This run uses the ASAP7 PDK with modified .lib files. The gates' delay, capacitance and power values were changed, so the results differ from those of the original ASAP7. The other PDK files (.lef, .gds, wire RC) are unchanged.

==> src/rtl/weight_bram_sequencer.sv <==
// -----------------------------------------------------------------------------
// weight_bram_sequencer
//
// Purpose:
//   Controller for a single ANN weight BRAM (DEPTH words of DATA_W bits,
//   ADDR_W-bit address, negedge-clocked, write-first when WE=1). It is the
//   only driver of the BRAM port and runs one of two operations per START:
//     LOAD (MODE=1): accept DEPTH words from a loader over LD_VALID/LD_READY
//                    and write them to addresses 0..DEPTH-1.
//     READ (MODE=0): read addresses 0..DEPTH-1 in order and stream the words
//                    to the neuron MAC over W_VALID/W_READY.
//
// Ports:
//   CLK, RSTN           system clock (posedge), async active-low reset
//   START, MODE         begin an operation (sampled only in IDLE), 0=READ 1=LOAD
//   LD_DATA/VALID/READY loader handshake (LOAD mode)
//   W_DATA/VALID/READY  weight stream to the MAC (READ mode)
//   W_LAST, W_IDX       last-word flag and index of the word on W_DATA
//   BUSY, DONE          not-idle status, one-cycle end-of-operation pulse
//   BRAM_ADDR/DI/EN/WE  registered BRAM port controls
//   BRAM_DO             BRAM read data, valid the posedge after an EN=1,WE=0 cycle
//   CHECKSUM            (only with WEIGHT_SEQ_CHECKSUM_EN) modulo-2^DATA_W sum of
//                       all words handshaken since the last accepted START
//
// Build option:
//   `define WEIGHT_SEQ_CHECKSUM_EN to add the CHECKSUM output and its logic.
// -----------------------------------------------------------------------------
module weight_bram_sequencer #(
  parameter int DEPTH  = 28,
  parameter int ADDR_W = 5,
  parameter int DATA_W = 16
) (
  input  logic              CLK,
  input  logic              RSTN,
  input  logic              START,
  input  logic              MODE,
  input  logic [DATA_W-1:0] LD_DATA,
  input  logic              LD_VALID,
  output logic              LD_READY,
  output logic [DATA_W-1:0] W_DATA,
  output logic              W_VALID,
  input  logic              W_READY,
  output logic              W_LAST,
  output logic [ADDR_W-1:0] W_IDX,
  output logic              BUSY,
  output logic              DONE,
  output logic [ADDR_W-1:0] BRAM_ADDR,
  output logic [DATA_W-1:0] BRAM_DI,
  output logic              BRAM_EN,
  output logic              BRAM_WE,
  input  logic [DATA_W-1:0] BRAM_DO
`ifdef WEIGHT_SEQ_CHECKSUM_EN
  ,
  output logic [DATA_W-1:0] CHECKSUM
`endif
);

  // Index of the final word; all address generation stops here (no wrap).
  localparam logic [ADDR_W-1:0] LAST_IDX = ADDR_W'(DEPTH - 1);

  typedef enum logic [2:0] {
    S_IDLE      = 3'd0,
    S_LOAD_WAIT = 3'd1,
    S_LOAD_WR   = 3'd2,
    S_FETCH     = 3'd3,
    S_STREAM    = 3'd4,
    S_FIN       = 3'd5
  } state_t;

  state_t              state_q,     state_d;
  logic [ADDR_W-1:0]   idx_q,       idx_d;
  logic [DATA_W-1:0]   w_data_q,    w_data_d;
  logic                w_valid_q,   w_valid_d;
  logic                w_last_q,    w_last_d;
  logic [ADDR_W-1:0]   w_idx_q,     w_idx_d;
  logic [ADDR_W-1:0]   bram_addr_q, bram_addr_d;
  logic [DATA_W-1:0]   bram_di_q,   bram_di_d;
  logic                bram_en_q,   bram_en_d;
  logic                bram_we_q,   bram_we_d;

  // Handshake strobes, shared by the FSM and the optional checksum.
  logic start_accept;
  logic ld_fire;
  logic w_fire;

  assign start_accept = (state_q == S_IDLE) && START;
  assign ld_fire      = (state_q == S_LOAD_WAIT) && LD_VALID;
  assign w_fire       = (state_q == S_STREAM) && w_valid_q && W_READY;

  // ---------------------------------------------------------------------------
  // State and datapath registers
  // ---------------------------------------------------------------------------
  always_ff @(posedge CLK or negedge RSTN) begin
    if (!RSTN) begin
      state_q     <= S_IDLE;
      idx_q       <= '0;
      w_data_q    <= '0;
      w_valid_q   <= 1'b0;
      w_last_q    <= 1'b0;
      w_idx_q     <= '0;
      bram_addr_q <= '0;
      bram_di_q   <= '0;
      bram_en_q   <= 1'b0;
      bram_we_q   <= 1'b0;
    end else begin
      state_q     <= state_d;
      idx_q       <= idx_d;
      w_data_q    <= w_data_d;
      w_valid_q   <= w_valid_d;
      w_last_q    <= w_last_d;
      w_idx_q     <= w_idx_d;
      bram_addr_q <= bram_addr_d;
      bram_di_q   <= bram_di_d;
      bram_en_q   <= bram_en_d;
      bram_we_q   <= bram_we_d;
    end
  end

  // ---------------------------------------------------------------------------
  // Next-state and next-register logic
  // ---------------------------------------------------------------------------
  always_comb begin
    state_d     = state_q;
    idx_d       = idx_q;
    w_data_d    = w_data_q;
    w_valid_d   = w_valid_q;
    w_last_d    = w_last_q;
    w_idx_d     = w_idx_q;
    bram_addr_d = bram_addr_q;
    bram_di_d   = bram_di_q;
    bram_en_d   = bram_en_q;
    bram_we_d   = bram_we_q;

    unique case (state_q)
      S_IDLE: begin
        if (start_accept) begin
          idx_d = '0;
          if (MODE) begin
            state_d = S_LOAD_WAIT;
          end else begin
            // Launch the read of word 0 right away so its data is on
            // BRAM_DO at the next posedge.
            state_d     = S_FETCH;
            bram_addr_d = '0;
            bram_en_d   = 1'b1;
            bram_we_d   = 1'b0;
          end
        end
      end

      S_LOAD_WAIT: begin
        if (ld_fire) begin
          bram_di_d   = LD_DATA;
          bram_addr_d = idx_q;
          bram_en_d   = 1'b1;
          bram_we_d   = 1'b1;
          state_d     = S_LOAD_WR;
        end
      end

      S_LOAD_WR: begin
        // The BRAM commits the write on the negedge inside this cycle.
        bram_en_d = 1'b0;
        bram_we_d = 1'b0;
        if (idx_q == LAST_IDX) begin
          state_d = S_FIN;
        end else begin
          idx_d   = idx_q + ADDR_W'(1);
          state_d = S_LOAD_WAIT;
        end
      end

      S_FETCH: begin
        w_data_d  = BRAM_DO;
        w_valid_d = 1'b1;
        w_idx_d   = idx_q;
        w_last_d  = (idx_q == LAST_IDX);
        bram_en_d = 1'b0;
        state_d   = S_STREAM;
      end

      S_STREAM: begin
        // W_DATA/W_IDX/W_LAST hold by default until the consumer takes the word.
        if (w_fire) begin
          w_valid_d = 1'b0;
          w_last_d  = 1'b0;
          if (w_last_q) begin
            state_d = S_FIN;
          end else begin
            idx_d       = idx_q + ADDR_W'(1);
            bram_addr_d = idx_q + ADDR_W'(1);
            bram_en_d   = 1'b1;
            bram_we_d   = 1'b0;
            state_d     = S_FETCH;
          end
        end
      end

      S_FIN: begin
        state_d = S_IDLE;
      end

      default: begin
        state_d = S_IDLE;
      end
    endcase
  end

  // ---------------------------------------------------------------------------
  // Outputs. Status flags decode the state register directly so they are
  // glitch-free and drop to 0 together with the async reset.
  // ---------------------------------------------------------------------------
  assign LD_READY  = (state_q == S_LOAD_WAIT);
  assign BUSY      = (state_q != S_IDLE);
  assign DONE      = (state_q == S_FIN);
  assign W_DATA    = w_data_q;
  assign W_VALID   = w_valid_q;
  assign W_LAST    = w_last_q;
  assign W_IDX     = w_idx_q;
  assign BRAM_ADDR = bram_addr_q;
  assign BRAM_DI   = bram_di_q;
  assign BRAM_EN   = bram_en_q;
  assign BRAM_WE   = bram_we_q;

`ifdef WEIGHT_SEQ_CHECKSUM_EN
  // ---------------------------------------------------------------------------
  // Running checksum of every word crossing either handshake. Cleared when a
  // START is accepted and held through FIN/IDLE until the next one.
  // ---------------------------------------------------------------------------
  logic [DATA_W-1:0] checksum_q, checksum_d;

  always_comb begin
    checksum_d = checksum_q;
    if (start_accept) begin
      checksum_d = '0;
    end else if (ld_fire) begin
      checksum_d = checksum_q + LD_DATA;
    end else if (w_fire) begin
      checksum_d = checksum_q + w_data_q;
    end
  end

  always_ff @(posedge CLK or negedge RSTN) begin
    if (!RSTN) begin
      checksum_q <= '0;
    end else begin
      checksum_q <= checksum_d;
    end
  end

  assign CHECKSUM = checksum_q;
`else
  // Checksum feature not built: no extra state or port.
`endif

endmodule

==> config.mk <==
export PLATFORM = asap7
export DESIGN_NAME = weight_bram_sequencer
export DESIGN_NICKNAME = d
export VERILOG_FILES = /design/src/rtl/weight_bram_sequencer.sv
export SDC_FILE = /design/constraint.sdc
export NUM_CORES = 1
export LEC_CHECK = 0
export ABC_AREA = 1
export BUFFER_PORTS_ARGS = -buffer_cell BUFx2_ASAP7_75t_R
export CORE_ASPECT_RATIO = 1.5
export CORE_MARGIN = 3
export CORE_UTILIZATION = 59
export CORNER = WC
export CTS_CLUSTER_DIAMETER = 8
export DETAILED_ROUTE_END_ITERATION = 7
export GPL_TIMING_DRIVEN = 0
export HOLD_SLACK_MARGIN = 3.0
export PLACE_DENSITY = 0.95
export SYNTH_ARGS = -nofsm -noshare
export SYNTH_HDL_FRONTEND = slang
export SYNTH_SLANG_ARGS = --single-unit
export TNS_END_PERCENT = 30
export WC_NLDM_LIB_FILES = /design/modified/asap7sc7p5t_AO_RVT_SS_nldm_211120.lib /design/modified/asap7sc7p5t_INVBUF_RVT_SS_nldm_220122.lib /design/modified/asap7sc7p5t_OA_RVT_SS_nldm_211120.lib /design/modified/asap7sc7p5t_SIMPLE_RVT_SS_nldm_211120.lib /design/modified/asap7sc7p5t_SEQ_RVT_SS_nldm_220123.lib
==> constraint.sdc <==
# times in ps, capacitances in fF
create_clock -name CLK -period 450 [get_ports CLK]
set_clock_uncertainty 20 [all_clocks]
set_input_delay 112.5 -clock CLK [delete_from_list [all_inputs] [get_ports CLK]]
set_output_delay 112.5 -clock CLK [all_outputs]
set_load 5 [all_outputs]
==> asap7_excerpts/config.mk <==
# Some lines of asap7/config.mk
# The design's config.mk overrides what is set with ?=.
export DONT_USE_CELLS          = *x1p*_ASAP7* *xp*_ASAP7*
export DONT_USE_CELLS          += SDF* ICG*
export MIN_ROUTING_LAYER       ?= M2
export MIN_CLK_ROUTING_LAYER   ?= M4
export MAX_ROUTING_LAYER       ?= M7
==> asap7_excerpts/tech.lef <==
# Some lines of asap7/lef/asap7_tech_1x_201209.lef
LAYER M1
  TYPE ROUTING ;
  DIRECTION VERTICAL ;
  PITCH 0.036 ;
  WIDTH 0.018 ;
END M1
LAYER M2
  TYPE ROUTING ;
  DIRECTION HORIZONTAL ;
  WIDTH 0.018 ;
  PITCH 0.045 0.036 ;
END M2
LAYER M3
  TYPE ROUTING ;
  DIRECTION VERTICAL ;
  PITCH 0.036 ;
  WIDTH 0.018 ;
END M3
LAYER M4
  TYPE ROUTING ;
  DIRECTION HORIZONTAL ;
  PITCH 0.048 ;
  WIDTH 0.024 ;
END M4
LAYER M5
  TYPE ROUTING ;
  DIRECTION VERTICAL ;
  PITCH 0.048 ;
  WIDTH 0.024 ;
END M5
LAYER M6
  TYPE ROUTING ;
  DIRECTION HORIZONTAL ;
  PITCH 0.064 ;
  WIDTH 0.032 ;
END M6
LAYER M7
  TYPE ROUTING ;
  DIRECTION VERTICAL ;
  PITCH 0.064 ;
  WIDTH 0.032 ;
  TYPE ROUTING ;
  DIRECTION VERTICAL ;
END M7
# Some lines of asap7/lef/asap7sc7p5t_28_R_1x_220121a.lef
SITE asap7sc7p5t
  CLASS CORE ;
  SIZE 0.054 BY 0.270 ;
END asap7sc7p5t
==> asap7_excerpts/setRC.tcl <==
# Some lines of asap7/setRC.tcl
# Resistance in kohm and capacitance in fF, per um of wire. Final timing uses extracted values instead.
set_layer_rc -layer M2 -resistance 4.62311E-02 -capacitance 1.84542E-01
set_layer_rc -layer M3 -resistance 3.63251E-02 -capacitance 1.53955E-01
set_layer_rc -layer M4 -resistance 2.03083E-02 -capacitance 1.89434E-01
set_layer_rc -layer M5 -resistance 1.93005E-02 -capacitance 1.71593E-01
set_layer_rc -layer M6 -resistance 1.18619E-02 -capacitance 1.76146E-01
set_layer_rc -layer M7 -resistance 1.25311E-02 -capacitance 1.47030E-01
set_wire_rc -signal -resistance 3.23151E-02 -capacitance 1.73323E-01
set_wire_rc -clock -resistance 5.13971E-02 -capacitance 1.44549E-01
==> asap7_excerpts/modified/cells.lib <==
/* Modified .lib (not the original ASAP7 values) */
/* An excerpt, not the whole library; the values are the modified ones that the flow read. It holds,
   for a selection of cell families, the type with the most total area after synthesis (run 1). Some
   cells of the worst setup path after synthesis (run 1) are included. Some of that path's arcs have
   their delay table, with only the index points near the path's slews and loads. The other tables
   are samples, cut to their first index points. All files have the units and conditions of the
   first. Everything else is left out. */
/* /design/modified/asap7sc7p5t_AO_RVT_SS_nldm_211120.lib (modified) */
library (asap7sc7p5t_AO_RVT_SS_nldm_211120) {
  delay_model : table_lookup;
  capacitive_load_unit (1,ff);
  leakage_power_unit : "1pW";
  time_unit : "1ps";
  voltage_unit : "1V";
  nom_voltage : 0.63;
  lu_table_template (delay_template_7x7_x1) {
    variable_1 : input_net_transition;
    variable_2 : total_output_net_capacitance;
  }
  power_lut_template (power_template_7x7_x1) {
    variable_1 : input_transition_time;
    variable_2 : total_output_net_capacitance;
  }
  cell (AO21x1_ASAP7_75t_R) {
    area : 0.08748;
    leakage_power () {
      value : 2903.94;
    }
    pin (Y) {
      direction : output;
      function : "(A1 * A2) + (B)";
      timing () {
        related_pin : "A1";
        timing_sense : positive_unate;
        timing_type : combinational;
        cell_rise (delay_template_7x7_x1) {
          index_1 ("5, 10");
          index_2 ("0.72, 1.44");
          values ( \
            "16.926, 20.5277", \
            "17.7921, 21.396" \
          );
        }
      }
      internal_power () {
        related_pin : "B";
        when : "(!A1 * !A2)";
        rise_power (power_template_7x7_x1) {
          index_1 ("5, 10");
          index_2 ("0.72, 1.44, 2.88");
          values ( \
            "0.0685309, 0.0707791, 0.0724972", \
            "0.0665458, 0.068881, 0.0707614" \
          );
        }
      }
    }
    pin (A1) {
      direction : input;
      capacitance : 0.391025;
    }
    pin (A2) {
      direction : input;
      capacitance : 0.401472;
    }
    pin (B) {
      direction : input;
      capacitance : 0.402147;
    }
  }
}
/* /design/modified/asap7sc7p5t_INVBUF_RVT_SS_nldm_220122.lib (modified) */
library (asap7sc7p5t_INVBUF_RVT_SS_nldm_211120) {
  lu_table_template (delay_template_7x7_x1) {
    variable_1 : input_net_transition;
    variable_2 : total_output_net_capacitance;
  }
  cell (BUFx3_ASAP7_75t_R) {
    area : 0.08748;
    leakage_power () {
      value : 4073.54;
    }
    pin (Y) {
      direction : output;
      function : "A";
    }
    pin (A) {
      direction : input;
      capacitance : 0.575953;
    }
  }
  cell (BUFx6f_ASAP7_75t_R) {
    area : 0.1458;
    pin (Y) {
      direction : output;
      function : "A";
      timing () {
        related_pin : "A";
        timing_sense : positive_unate;
        timing_type : combinational;
        cell_fall (delay_template_7x7_x1) {
          index_1 ("20, 40");
          index_2 ("5.76, 11.52");
          values ( \
            "25.754, 30.2705", \
            "31.277, 35.7698" \
          );
        }
      }
    }
    pin (A) {
      direction : input;
      capacitance : 1.09686;
    }
  }
  cell (INVx1_ASAP7_75t_R) {
    area : 0.04374;
    leakage_power () {
      value : 1018.31;
    }
    pin (Y) {
      direction : output;
      function : "!A";
      timing () {
        related_pin : "A";
        timing_sense : negative_unate;
        timing_type : combinational;
        cell_rise (delay_template_7x7_x1) {
          index_1 ("5, 10, 20");
          index_2 ("1.44, 2.88, 5.76");
          values ( \
            "14.4771, 23.6399, 41.8913", \
            "16.2608, 25.4342, 43.6596", \
            "19.8285, 29.0224, 47.2264" \
          );
        }
      }
    }
    pin (A) {
      direction : input;
      capacitance : 0.381986;
    }
  }
}
/* /design/modified/asap7sc7p5t_OA_RVT_SS_nldm_211120.lib (modified) */
library (asap7sc7p5t_OA_RVT_SS_nldm_211120) {
  lu_table_template (delay_template_7x7_x1) {
    variable_1 : input_net_transition;
    variable_2 : total_output_net_capacitance;
  }
  cell (OAI22x1_ASAP7_75t_R) {
    area : 0.1458;
    leakage_power () {
      value : 2433.22;
    }
    pin (Y) {
      direction : output;
      function : "(!A1 * !A2) + (!B1 * !B2)";
      timing () {
        related_pin : "A1";
        timing_sense : negative_unate;
        timing_type : combinational;
        cell_rise (delay_template_7x7_x1) {
          index_1 ("5, 10, 20");
          index_2 ("0.72, 1.44, 2.88");
          values ( \
            "16.0311, 20.9921, 30.7087", \
            "17.2733, 22.2883, 32.0771", \
            "19.7234, 24.7138, 34.6032" \
          );
        }
      }
    }
    pin (A1) {
      direction : input;
      capacitance : 0.976509;
    }
    pin (A2) {
      direction : input;
      capacitance : 1.11354;
    }
    pin (B1) {
      direction : input;
      capacitance : 0.891172;
    }
    pin (B2) {
      direction : input;
      capacitance : 1.02809;
    }
  }
}
/* /design/modified/asap7sc7p5t_SIMPLE_RVT_SS_nldm_211120.lib (modified) */
library (asap7sc7p5t_SIMPLE_RVT_SS_nldm_211120) {
  lu_table_template (delay_template_7x7_x1) {
    variable_1 : input_net_transition;
    variable_2 : total_output_net_capacitance;
  }
  power_lut_template (power_template_7x7_x1) {
    variable_1 : input_transition_time;
    variable_2 : total_output_net_capacitance;
  }
  cell (AND3x1_ASAP7_75t_R) {
    area : 0.08748;
    leakage_power () {
      value : 2487.87;
    }
    pin (Y) {
      direction : output;
      function : "(A * B * C)";
      timing () {
        related_pin : "A";
        timing_sense : positive_unate;
        timing_type : combinational;
        cell_rise (delay_template_7x7_x1) {
          index_1 ("5, 10");
          index_2 ("0.72, 1.44, 2.88");
          values ( \
            "25.5668, 30.2177, 38.2865", \
            "26.5318, 31.1554, 39.2472" \
          );
        }
      }
    }
    pin (A) {
      direction : input;
      capacitance : 0.548668;
    }
    pin (B) {
      direction : input;
      capacitance : 0.511133;
    }
    pin (C) {
      direction : input;
      capacitance : 0.510343;
    }
  }
  cell (NAND2x1_ASAP7_75t_R) {
    area : 0.08748;
    leakage_power () {
      value : 1101.49;
    }
    pin (Y) {
      direction : output;
      function : "(!A) + (!B)";
      internal_power () {
        related_pin : "B";
        rise_power (power_template_7x7_x1) {
          index_1 ("5, 10");
          index_2 ("0.72, 1.44");
          values ( \
            "0.137802, 0.142113", \
            "0.132143, 0.13754" \
          );
        }
      }
    }
    pin (A) {
      direction : input;
      capacitance : 0.619682;
    }
    pin (B) {
      direction : input;
      capacitance : 0.619377;
    }
  }
  cell (NAND2x2_ASAP7_75t_R) {
    area : 0.1458;
    pin (Y) {
      direction : output;
      function : "(!A) + (!B)";
      timing () {
        related_pin : "A";
        timing_sense : negative_unate;
        timing_type : combinational;
        cell_rise (delay_template_7x7_x1) {
          index_1 ("5, 10, 20, 40");
          index_2 ("5.76, 11.52, 23.04");
          values ( \
            "18.3505, 30.0575, 53.3655", \
            "19.4254, 31.1088, 54.4069", \
            "21.6324, 33.4197, 56.6906", \
            "26.4829, 38.2089, 61.4255" \
          );
        }
      }
    }
    pin (A) {
      direction : input;
      capacitance : 1.20012;
    }
    pin (B) {
      direction : input;
      capacitance : 1.28034;
    }
  }
  cell (NOR2x1_ASAP7_75t_R) {
    area : 0.08748;
    leakage_power () {
      value : 2907.94;
    }
    pin (Y) {
      direction : output;
      function : "(!A * !B)";
      timing () {
        related_pin : "B";
        timing_sense : negative_unate;
        timing_type : combinational;
        cell_fall (delay_template_7x7_x1) {
          index_1 ("20, 40");
          index_2 ("0.72, 1.44, 2.88");
          values ( \
            "8.96639, 11.183, 15.3168", \
            "11.9467, 14.965, 19.6792" \
          );
        }
      }
    }
    pin (A) {
      direction : input;
      capacitance : 0.846185;
    }
    pin (B) {
      direction : input;
      capacitance : 0.860089;
    }
  }
  cell (TIEHIx1_ASAP7_75t_R) {
    area : 0.04374;
    leakage_power () {
      value : 2.03134;
    }
    pin (H) {
      direction : output;
      function : "1";
    }
  }
}
/* /design/modified/asap7sc7p5t_SEQ_RVT_SS_nldm_220123.lib (modified) */
library (asap7sc7p5t_SEQ_RVT_SS_nldm_220123) {
  lu_table_template (delay_template_7x7) {
    variable_1 : input_net_transition;
    variable_2 : total_output_net_capacitance;
  }
  power_lut_template (passive_power_template_7x1) {
    variable_1 : input_transition_time;
  }
  cell (DFFASRHQNx1_ASAP7_75t_R) {
    area : 0.37908;
    leakage_power () {
      value : 7728.47;
    }
    pin (QN) {
      direction : output;
      function : "IQN";
      timing () {
        related_pin : "CLK";
        timing_sense : non_unate;
        timing_type : rising_edge;
        cell_fall (delay_template_7x7) {
          index_1 ("5, 10, 20");
          index_2 ("0.72, 1.44");
          values ( \
            "61.8659, 69.0678", \
            "63.2766, 70.4947", \
            "66.1268, 73.3269" \
          );
        }
      }
    }
    pin (CLK) {
      direction : input;
      capacitance : 0.442662;
      internal_power () {
        when : "(!D * !RESETN * !SETN * !QN)";
        rise_power (passive_power_template_7x1) {
          index_1 ("5, 10");
          values ( \
            "0.137974, 0.136952" \
          );
        }
      }
    }
    pin (D) {
      direction : input;
      capacitance : 0.538367;
    }
    pin (RESETN) {
      direction : input;
      capacitance : 0.718106;
    }
    pin (SETN) {
      direction : input;
      capacitance : 1.04694;
    }
    ff (IQN,IQNN) {
      clear : "!SETN";
      clocked_on : "CLK";
      next_state : "!D";
      preset : "!RESETN";
    }
  }
}
The following results are with the modified .lib, not the original.
=== Word level (Yosys, flattened, before mapping) ===
Index checks and enable logic that the tools add are counted.

* Flip-flop bits (word level): 54
* Bits in latches: 0
* Bits in writable memories: 0
* ROM bits: 0
* Input port bits: 38
* Output and inout bits: 49
* Word-level logic and storage cells: 72
* Memories: 0

* Add/subtract/negate cells: 1
* Multipliers: 0
* Divide/modulo/power cells: 0
* $lt $le $gt $ge: 0
* Eq/ne operators: 12
* Shift-type cells: 0
* Muxes and demuxes: 30
* Bitwise operators: 0
* Reductions and logical operators: 19

{| class="wikitable"
|+ Operators with widths
! kind !! number
|-
| 5-bit two-way mux || 7
|-
| 5-bit case mux with 3 select lines || 2
|-
| 6-bit AND reduction || 3
|-
| 3-bit two-way mux || 5
|-
| 3-bit case mux with 5 select lines || 1
|-
| 1-bit two-way mux || 10
|-
| 2-bit != test, second input constant || 5
|-
| 3-bit nonzero test || 3
|-
| 1-bit case mux with 4 select lines || 2
|-
| 4-bit nonzero test || 2
|-
| 3-bit by 2-bit equality test with 1-bit output, second input constant || 2
|-
| 3-bit equality test, second input constant || 2
|-
| 5-bit by 1-bit adder with 5-bit output, second input constant || 1
|-
| 5-bit equality test, second input constant || 1
|-
| 5-bit AND reduction || 1
|-
| 1-bit logical AND || 4
|-
| 1-bit case mux with 2 select lines || 2
|-
| 2-bit AND reduction || 2
|-
| 3-bit by 1-bit equality test with 1-bit output, second input constant || 1
|-
| 3-bit logical NOT || 1
|-
| 3-bit AND reduction || 1
|-
| 2-bit two-way mux || 1
|-
| 2-bit by 1-bit != test with 1-bit output, second input constant || 1
|-
| 2-bit nonzero test || 1
|-
| 2-bit OR reduction || 1
|}

=== Logic depth before layout (Yosys ltp) ===
Gate-level depths: netlist (run 1).

* Word-level depth: 5
* Depth in mapped cells: 9
* Mapped depth without buffers: 8

=== Worst setup path before layout (run 1) ===
No wires, ideal clock.

* Kind: register -> output
* Start point: register state_q[0]
* End point: output BUSY
* Arrival: 171.6 ps
* Required time: 317.5 ps
* Path slack: 145.9 ps
* Stages on the path, launching flop included: 5
* Buffers on the path: 1
* Path through: DFFASRHQNx1 > BUFx6f > NAND2x2 > NOR2x1 > INVx1

* Word-level cells in the longest chain between the ends: 1

{| class="wikitable"
|+ Ends and longest elaborated chain
! what !! line !! RTL
|-
| start, declared || 70 || <nowiki>state_t state_q, state_d;</nowiki>
|-
| start signal, assigned || 106 || <nowiki>state_q <= state_d;</nowiki>
|-
| 3-bit nonzero test || 214 || <nowiki>assign BUSY = (state_q != S_IDLE);</nowiki>
|-
| end, declared || 45 || <nowiki>output logic BUSY,</nowiki>
|}

Every way passes these cells.

=== Worst setup path in the final report (run 1) ===
* Start point: register state_q[2]
* End point: output LD_READY

* Word-level cells in the longest chain between the ends: 1

{| class="wikitable"
|+ Ends and longest elaborated chain
! what !! line !! RTL
|-
| 3-bit by 1-bit equality test with 1-bit output || 213 || <nowiki>assign LD_READY = (state_q == S_LOAD_WAIT);</nowiki>
|-
| end, declared || 39 || <nowiki>output logic LD_READY,</nowiki>
|}

Every way passes these cells.

=== Use of the excerpt's cells after synthesis (run 1) ===
{| class="wikitable"
|+ Instances and area
! cell type !! number !! area (um^2)
|-
| DFFASRHQNx1 || 54 || 20.470
|-
| NAND2x1 || 53 || 4.636
|-
| AO21x1 || 40 || 3.499
|-
| NOR2x1 || 40 || 3.499
|-
| BUFx3 || 31 || 2.712
|-
| INVx1 || 57 || 2.493
|-
| AND3x1 || 17 || 1.487
|-
| NAND2x2 || 8 || 1.166
|-
| BUFx6f || 4 || 0.583
|-
| OAI22x1 || 1 || 0.146
|-
| TIEHIx1 || 1 || 0.044
|-
| types not in the excerpt (16) || 50 || 6.663
|-
| total || 356 || 47.400
|}

=== Cell delays on the worst setup path before layout (run 1) ===
No wires, ideal clock.

* Kind: register -> output
* Launch clock arrival: 0.0 ps

{| class="wikitable"
|+ Arcs
! cell type !! pins !! edge in and out !! input transition (ps) !! output load (fF) !! cell delay (ps) !! arrival at the output (ps)
|-
| DFFASRHQNx1 || CLK->QN || rise->fall || 0.0 || 1.10 || 64.2 || 64.2
|-
| BUFx6f || A->Y || fall->fall || 30.9 || 7.05 || 29.8 || 94.0
|-
| NAND2x2 || A->Y || fall->rise || 15.5 || 6.55 || 22.3 || 116.2
|-
| NOR2x1 || B->Y || rise->fall || 36.0 || 1.62 || 14.8 || 131.0
|-
| INVx1 || A->Y || fall->rise || 14.8 || 5.00 || 40.6 || 171.6
|}

* Arrival: 171.6 ps
* Required time: 317.5 ps
* Path slack: 145.9 ps

The following results are with the modified .lib, not the original.
==> flow_metrics.tcl, run 1 <==
set metrics [dict create \
    status "finished, final reports clean" \
    r2r-start "state_q[2]" \
    area_growth_pct 26.2 \
    startpoint_type "flip-flop" \
    required_ps 318 \
    cts_tree "built" \
    pin_count 87 \
    path_class "flip-flop to output pin" \
    totalWireLength_um 1100 \
    synth_top_cell_area_share_pct 43.2 \
    cp_slowest_cell "DFFASRHQNx1" \
    hpwl_um 875 \
    grt_usage_pct 5.93 \
    drt_iter0_drc 73 \
    setup_viol 0 \
    grt_pass1_wl_um 1710 \
    grt_max_degree 55 \
    syn-mean-instance-area_um2 0.133 \
    clk_pin_slew_ps 56 \
    drc 0 \
    synth.distinct_cells 27 \
    portBuffers 85 \
    final_nets 541 \
    internal_power_uw 270 \
    synth_area_leaders "DFFASRHQNx1 43%, NAND2x1 9.8%, AO21x1 7.4%, NOR2x1 7.4%, BUFx3 5.7%" \
    ant_nets 0 \
    ys.warnings.count 1 \
    setup_tns_ps 0 \
    min_period_ps 415 \
    cts_resized 0 \
    drv_cap 0 \
    rsz0062_at_grt "false" \
    max_stage_delay_ps 88 \
    drive_gt1_share_pct 32.5 \
    slew_viol_final 0 \
    ir_drop_v 0.00313 \
    drt-pass1-iter-count 2 \
    core_um2 76.8 \
    total_power_uw 562 \
    synth_top_cell_by_area "DFFASRHQNx1" \
    cp_cell_sequence "BUFx12f, INVx11, NOR3x2, BUFx12f, BUFx2" \
    worstHoldPathType "input pin to asynchronous set/reset pin" \
    fmaxAchievable_mhz 2410 \
    synthCells 356 \
    die_w_um 13.3 \
    grt_pass1_vias 3289 \
    diodes 0 \
    slew_headroom_pct 78.8 \
    clk_latency_ps 70 \
    syn_area_um2 47.4 \
    clockPowerShare_pct 10.1 \
    initial_utilization_pct 61.7 \
    cts_hold_buffers 0 \
    pwr-share-comb_pct 68.9 \
    switchingPower_uw 291 \
    sw_frac_of_total_pct 51.8 \
    p_leak_uw 0.986 \
    cts-root-buf "BUFx2" \
    crit_path_frequent_cell "BUFx12f" \
    clockBufferDepth 2 \
    overflow 0 \
    final-hold-violation-count 0 \
    p_seq_share_pct 21.0 \
    die_area_um2 226 \
    r2r_slack_ps 160 \
    die_h_um 17.0 \
    via_per_inst 5.67 \
    ys_ff_latch 54 \
    worst_pin_slew_ps 67.7 \
    clock_sinks 54 \
    critPathCaptureType "output pin" \
    r2r_cells 7 \
    r2r-end "BRAM_DI[11]" \
    rows 39 \
    htree_levels 2 \
    numCtsBuffers 5 \
    cts_setup_buffers 0 \
    vias 3300 \
    powerDensity_nw_per_um2 9390 \
    seq_area_frac_synth_pct 43.2 \
    path_max_fanout 10 \
    avgRoutedWirePerCell_um 1.89 \
    routabilityCongestion 0.545 \
    critPathArrivalTime_ps 283 \
    finalCritPeriodShare_pct 92.3 \
]
-- logic make-up (layout without fill, tap and decap cells) --
| kind of cell | count (synthesis) | count (layout) | share of synthesized area (%) |
|---|---|---|---|
| simple gates | 140 | 140 | 30.2 |
| flops | 54 | 54 | 43.2 |
| buf+inv | 113 | 208 | 16.9 |
| compound gates | 48 | 48 | 9.57 |
| other cells | 1 | 54 | 0.0923 |
-- cells in the final DEF, fill, tap and decap left out, drive strengths merged --
cell and instances:
DFFASRHQN 54, NAND3 9, AOI21 3, OAI21 1
AO22 1, BUF 145, AND3 17, INV 63
AND2 1, NAND2 61, NOR2 43, NOR3 9
AOI211 1, AO32 1, OAI22 1, AO21 40
TIEHI 54
-- Yosys cell counts --
cell and n:
INVx11 1, BUFx12f 3, NAND2x2 8, BUFx3 31, INVx2 2, AO22x1 1, TIEHIx1 1, BUFx2 13
NOR2x1 40, BUFx6f 4, AO32x1 1, NOR3x2 1, NOR3x1 8, AND3x1 17, AOI21x1 3, OAI22x1 1
INVx4 1, AO21x1 40, OAI21x1 1, NAND2x1 53, AOI211x1 1, AND2x2 1, NAND3x1 9, INVx1 57
INVx5 1, DFFASRHQNx1 54, NOR2x2 3
-- through the flow --
step                setup slack (ps)  utilization, %  instance area (um2)  std cells  hold slack, ps
global placement                 119            75.8                 58.2        572            45.7
floorplan                        146               -                 49.7        409            42.3
finish                          34.8            77.9                 59.8        582            13.6
detailed placement               118            75.8                 58.2        572            45.8
CTS                             30.2            77.1                 59.2        580            43.2
global route                    20.1            77.9                 59.8        582            5.30
-- layer usage --
metal / track usage [%] / up-vias / routed length, um
M7: 0 / - / 0
M6: 0 / 0 / 0
M5: 3.49 / 2 / 106
M4: 2.14 / 75 / 97
M3: 12.7 / 214 / 559
M2: 10.6 / 1729 / 336
M1: - / 1280 / -
-- worst max path at each step --
stage / cells past startpoint / from / end / slack, ps
after global placement: 5 / state_q[2] / LD_READY / 119
after detailed placement: 5 / state_q[2] / LD_READY / 118
after CTS: 5 / state_q[2] / LD_READY / 30
final: 5 / state_q[2] / LD_READY / 35
after global routing: 5 / state_q[2] / LD_READY / 20
after floorplan: 4 / state_q[0] / BUSY / 146
-- power by group through the flow --
stage	combinational (uW)	sequential (uW)	clock, uW
global placement	379	119	0
detailed placement	385	120	0
CTS	390	118	57.2
finish	387	118	56.5
floorplan	314	118	0
global route	409	121	60.3
-- cell type report --
type | instances | area [um2]
clock buffer | 7 | 0.919
clock inverter | 1 | 0.0875
multi-input combinational | 188 | 18.9
tie | 54 | 2.36
timing repair buffer | 87 | 6.84
inverter | 62 | 2.99
buffer | 51 | 5.03
sequential | 54 | 20.5
tap | 78 | 2.27
fill | 358 | 16.9
-- worst max-delay path, delay by kind of cell, from the launching register on --
family	cells	cell delay (ps)
and+or+nand+nor	1	18
DFF	1	88
buffers and inverters	4	104
-- registers in the layout (all words and copies together) (netlist names), 3 cells and up --
name	cells
BRAM_ADDR	5
BRAM_DI	16
W_DATA	16
W_IDX	5
idx_q	5
state_q	3
(Power assumes the default switching activity.)
==> run 2: changes to the inputs <==
RECOVER_POWER = 50   (was unset)
The following results are with the modified .lib, not the original.
==> run 2 against run 1 <==
Net effect:
- power down 2.1%
- global-route usage unchanged
- final cell count unchanged
- largest power group unchanged
- fmax down 0.33%
- register-to-register slack worse by 57 ps
- sequential power about the same
- wire length up 0.82%
- sequential share of layout area up 0.75 points
- first-iteration DRC count down 12%
- setup slack worse by 1.4 ps
- combinational power down 3%
- die area unchanged
==> flow_metrics.tcl, run 2 (synthesis gave the netlist of run 1 again) <==
set metrics [dict create \
    final-hold-violation-count 0 \
    drive_gt1_share_pct 31.2 \
    ir_drop_v 0.00309 \
    startpoint_type "flip-flop" \
    grt_max_degree 55 \
    cts_tree "built" \
    cp_top_family "buffers and inverters" \
    min_period_ps 417 \
    final_cell_mix "112 x BUFx2, 58 x INVx1, 58 x NAND2x1" \
    status "finished, final reports clean" \
    layout_commonest_cell "BUFx2" \
    path_buf_inv 3 \
    initial_utilization_pct 61.7 \
    wl_m4_um 97 \
    route.m3.wl_um 563 \
    portBuffers 85 \
    drc 0 \
    worstHoldPathType "input pin to asynchronous set/reset pin" \
    fmaxAchievable_mhz 2400 \
    final_nets 541 \
    grt_pass1_vias 3289 \
    setup_tns_ps 0 \
    p_leak_uw 0.935 \
    finalCritPeriodShare_pct 92.6 \
    die_area_um2 226 \
    die_h_um 17.0 \
    pin_count 87 \
    avgRoutedWirePerCell_um 1.91 \
    rows 39 \
    drt_iter0_drc 64 \
    finalInstanceArea_um2 58.6 \
    setup_viol 0 \
    slew_headroom_pct 54.2 \
    cts_resized 0 \
    via_per_inst 5.68 \
    clk_latency_ps 70 \
    vias 3303 \
    totalWireLength_um 1110 \
    cp_cell_sequence "BUFx2, INVx2, AND3x1, BUFx2" \
    path_max_fanout 6 \
    grt_pass1_wl_um 1710 \
    htree_levels 2 \
    drv_cap 0 \
    hpwl_um 875 \
    core_um2 76.8 \
    worst_pin_slew_ps 147 \
    placedInstanceArea_um2 58.2 \
    slew_viol_final 0 \
    rsz0062_at_grt "false" \
    cts_hold_buffers 0 \
    clock_sinks 54 \
    critPathCaptureType "output pin" \
    required_ps 318 \
    numCtsBuffers 5 \
    area_growth_pct 23.5 \
    drt-pass1-iter-count 2 \
    diodes 0 \
    wl_m2_um 341 \
    cts_setup_buffers 0 \
    cts-root-buf "BUFx2" \
    clockBufferDepth 2 \
    die_w_um 13.3 \
    powerDensity_nw_per_um2 9400 \
    routabilityCongestion 0.545 \
    cp_slowest_cell "DFFASRHQNx1" \
    grt_usage_pct 5.93 \
    overflow 0 \
    clk_pin_slew_ps 59 \
    path_class "flip-flop to output pin" \
    crit_path_frequent_cell "BUFx2" \
    max_stage_delay_ps 75 \
    critPathArrivalTime_ps 284 \
    ant_nets 0 \
]
## run 2: cell type report
cell class,count,area [um2]
Tie cell,54,2.36
Multi-Input combinational cell,188,18.5
Sequential cell,54,20.5
Clock inverter,1,0.0875
Clock buffer,7,0.919
Timing Repair Buffer,87,6.34
Tap cell,78,2.27
Fill cell,372,18.2
Inverter,62,2.95
Buffer,51,4.64
## run 2: per-stage QoR
| step | cells | util, % | hold slack [ps] | power [uW] | setup slack [ps] |
|---|---|---|---|---|---|
| 2_1_floorplan | 409 | - | 42.3 | 432 | 146 |
| 3_3_place_gp | 572 | 75.8 | 45.7 | 498 | 119 |
| 3_5_place_dp | 572 | 75.8 | 45.8 | 506 | 118 |
| 4_1_cts | 580 | 77.1 | 43.2 | 565 | 30.2 |
| 5_1_grt | 582 | 76.3 | 1.59 | 577 | 20.1 |
| 6_report | 582 | 76.3 | 9.93 | 550 | 33.5 |
## run 2: path summary, 6_finish.rpt
path | slack (ps) | depth (start not counted) | from | to
max reg2reg | 103 | 8 | state_q[0] | W_DATA[5]
min reg2reg | 45 | 1 | W_VALID | W_VALID
max in group asynchronous | 297 | 2 | RSTN | BRAM_DI[8]
min | 10 | 1 | RSTN | W_DATA[0]
min in group CLK | 45 | 1 | W_VALID | W_VALID
max | 33 | 4 | state_q[0] | DONE
## run 2: per-layer routing
layer / track usage [%] / vias to the layer above / share of wire, %
M3: 12.7 / 207 / 51
M6: 0 / 0 / 0
M1: - / 1280 / -
M5: 3.49 / 4 / 9.6
M2: 10.6 / 1739 / 31
M7: 0 / - / 0
M4: 2.14 / 73 / 8.7
## run 2: power by group
part | switching (uW) | total [uW] | internal, uW
logic | 237 | 376 | 138
registers | 16.5 | 118 | 101
clock network | 34.4 | 56.4 | 22.0
total | 287 | 550 | 262
==> run 3: changes to the inputs <==
REMOVE_ABC_BUFFERS = 1   (was unset)
The following results are with the modified .lib, not the original.
==> run 3 against run 2 <==
Net effect:
- critical endpoint is now BUSY
- clock power fell by 23%
- global-route usage fell by 0.58 points
- sequential share of layout area rose by 2.8 points
==> flow_metrics.tcl, run 3 (synthesis gave the netlist of run 1 again) <==
set metrics [dict create \
    cts_resized 0 \
    overflow 0 \
    critPathCaptureType "output pin" \
    r2r_slack_ps 84 \
    grt_pass1_wl_um 1540 \
    slew_headroom_pct 56.6 \
    pwr-share-comb_pct 64.6 \
    clk_latency_ps 68 \
    p_leak_uw 0.797 \
    grt_max_degree 55 \
    diodes 0 \
    grt_usage_pct 5.35 \
    final-hold-violation-count 0 \
    drive_gt1_share_pct 24.9 \
    final_nets 494 \
    via_per_inst 5.66 \
    htree_levels 2 \
    setup_tns_ps 0 \
    clk_pin_slew_ps 55 \
    worstHoldPathType "input pin to asynchronous set/reset pin" \
    ant_nets 0 \
    sw_frac_of_total_pct 56.5 \
    path_class "flip-flop to output pin" \
    drt-pass1-iter-count 3 \
    numCtsBuffers 5 \
    pin_count 87 \
    worst_pin_slew_ps 139 \
    switchingPower_uw 268 \
    area_growth_pct 14.2 \
    startpoint_type "flip-flop" \
    vias 3028 \
    cts_tree "built" \
    rsz0062_at_grt "false" \
    wl_m4_um 92 \
    core_um2 76.8 \
    setup_viol 0 \
    cts-root-buf "BUFx2" \
    multi_input_area_um2 18.7 \
    initial_utilization_pct 61.7 \
    clockPowerShare_pct 9.2 \
    internal_power_uw 206 \
    final_cell_mix "95 x BUFx2, 57 x INVx1, 55 x NAND2x1" \
    routabilityCongestion 0.539 \
    p_seq_share_pct 26.2 \
    fillers 394 \
    fin_util_pct 70.5 \
    layout_commonest_cell "BUFx2" \
    wl_m2_um 298 \
    rows 39 \
    die_h_um 17.0 \
    clock_sinks 54 \
    grt_pass1_vias 2910 \
    clockBufferDepth 2 \
    portBuffers 86 \
    avgRoutedWirePerCell_um 1.88 \
    min_period_ps 424 \
    drv_cap 0 \
    drc 0 \
    slew_viol_final 0 \
    die_area_um2 226 \
    drt_iter0_drc 81 \
    ir_drop_v 0.00276 \
    die_w_um 13.3 \
    critPathArrivalTime_ps 292 \
    cts_hold_buffers 0 \
    route.m3.wl_um 497 \
    totalWireLength_um 1010 \
    regArea_um2 20.5 \
    fmaxAchievable_mhz 2360 \
    hpwl_um 810 \
    powerDensity_nw_per_um2 8770 \
    path_max_fanout 6 \
    status "finished, final reports clean" \
    required_ps 318 \
    finalCritPeriodShare_pct 94.2 \
]
-- run 3: metal layers --
layer	global-route usage (%)	vias to the layer above	part of all wire, %
M2	9.34	1612	30
M1	-	1186	-
M6	0	0	0
M5	3.84	0	12
M3	10.8	170	49
M7	0	-	0
M4	2.38	60	9.2
-- run 3: critical path, cell delays in order (launching register included) --
cell	delay (ps)
DFFASRHQNx1	103
BUFx6f	34
NAND2x2	20
NOR2x1	18
INVx1	13
BUFx2	33
-- run 3: power groups by stage --
| stage | logic, uW | clock network (uW) | registers [uW] |
|---|---|---|---|
| 4_1_cts | 308 | 44.3 | 126 |
| 2_1_floorplan | 235 | 0 | 126 |
| 3_5_place_dp | 303 | 0 | 130 |
| 6_report | 307 | 43.5 | 125 |
| 5_1_grt | 325 | 48.1 | 127 |
| 3_3_place_gp | 298 | 0 | 129 |
-- run 3: final timing paths --
kind	startpoint	end	cells past startpoint
worst min register to register	BRAM_EN	BRAM_EN	3
worst max-delay path	state_q[1]	BUSY	5
max in group asynchronous	RSTN	W_IDX[0]	3
worst max register to register	state_q[2]	W_DATA[8]	5
worst min-delay path	RSTN	BRAM_ADDR[1]	1
min in group CLK	BRAM_DO[7]	W_DATA[7]	2
-- run 3: area by class of cell --
| cell class | count | share of cell area (%) |
|---|---|---|
| Sequential cell | 54 | 37.8 |
| Multi-Input combinational cell | 188 | 34.5 |
| Timing Repair Buffer | 91 | 12.4 |
| Inverter | 62 | 5.52 |
| Tie cell | 54 | 4.36 |
| Tap cell | 78 | 4.20 |
| Clock buffer | 7 | 1.02 |
| Clock inverter | 1 | 0.162 |
-- run 3: what timing repair did --
item	4_1_cts	5_1_grt
pin swaps	0	0
endpoints found under the setup margin	1	1
setup buffers	1	2
-- run 3: metrics by stage --
stage / power (uW) / area [um2] / setup slack, ps / hold slack (ps) / instances
floorplan: 362 / 44.7 / 124 / 42.7 / 358
global placement: 427 / 53.2 / 81.9 / 45.7 / 522
detailed placement: 433 / 53.2 / 78.1 / 47.4 / 522
CTS: 478 / 54.0 / 8.16 / 34.6 / 531
global route: 500 / 54.2 / 9.98 / 9.30 / 535
finish: 475 / 54.2 / 26.0 / 16.1 / 535
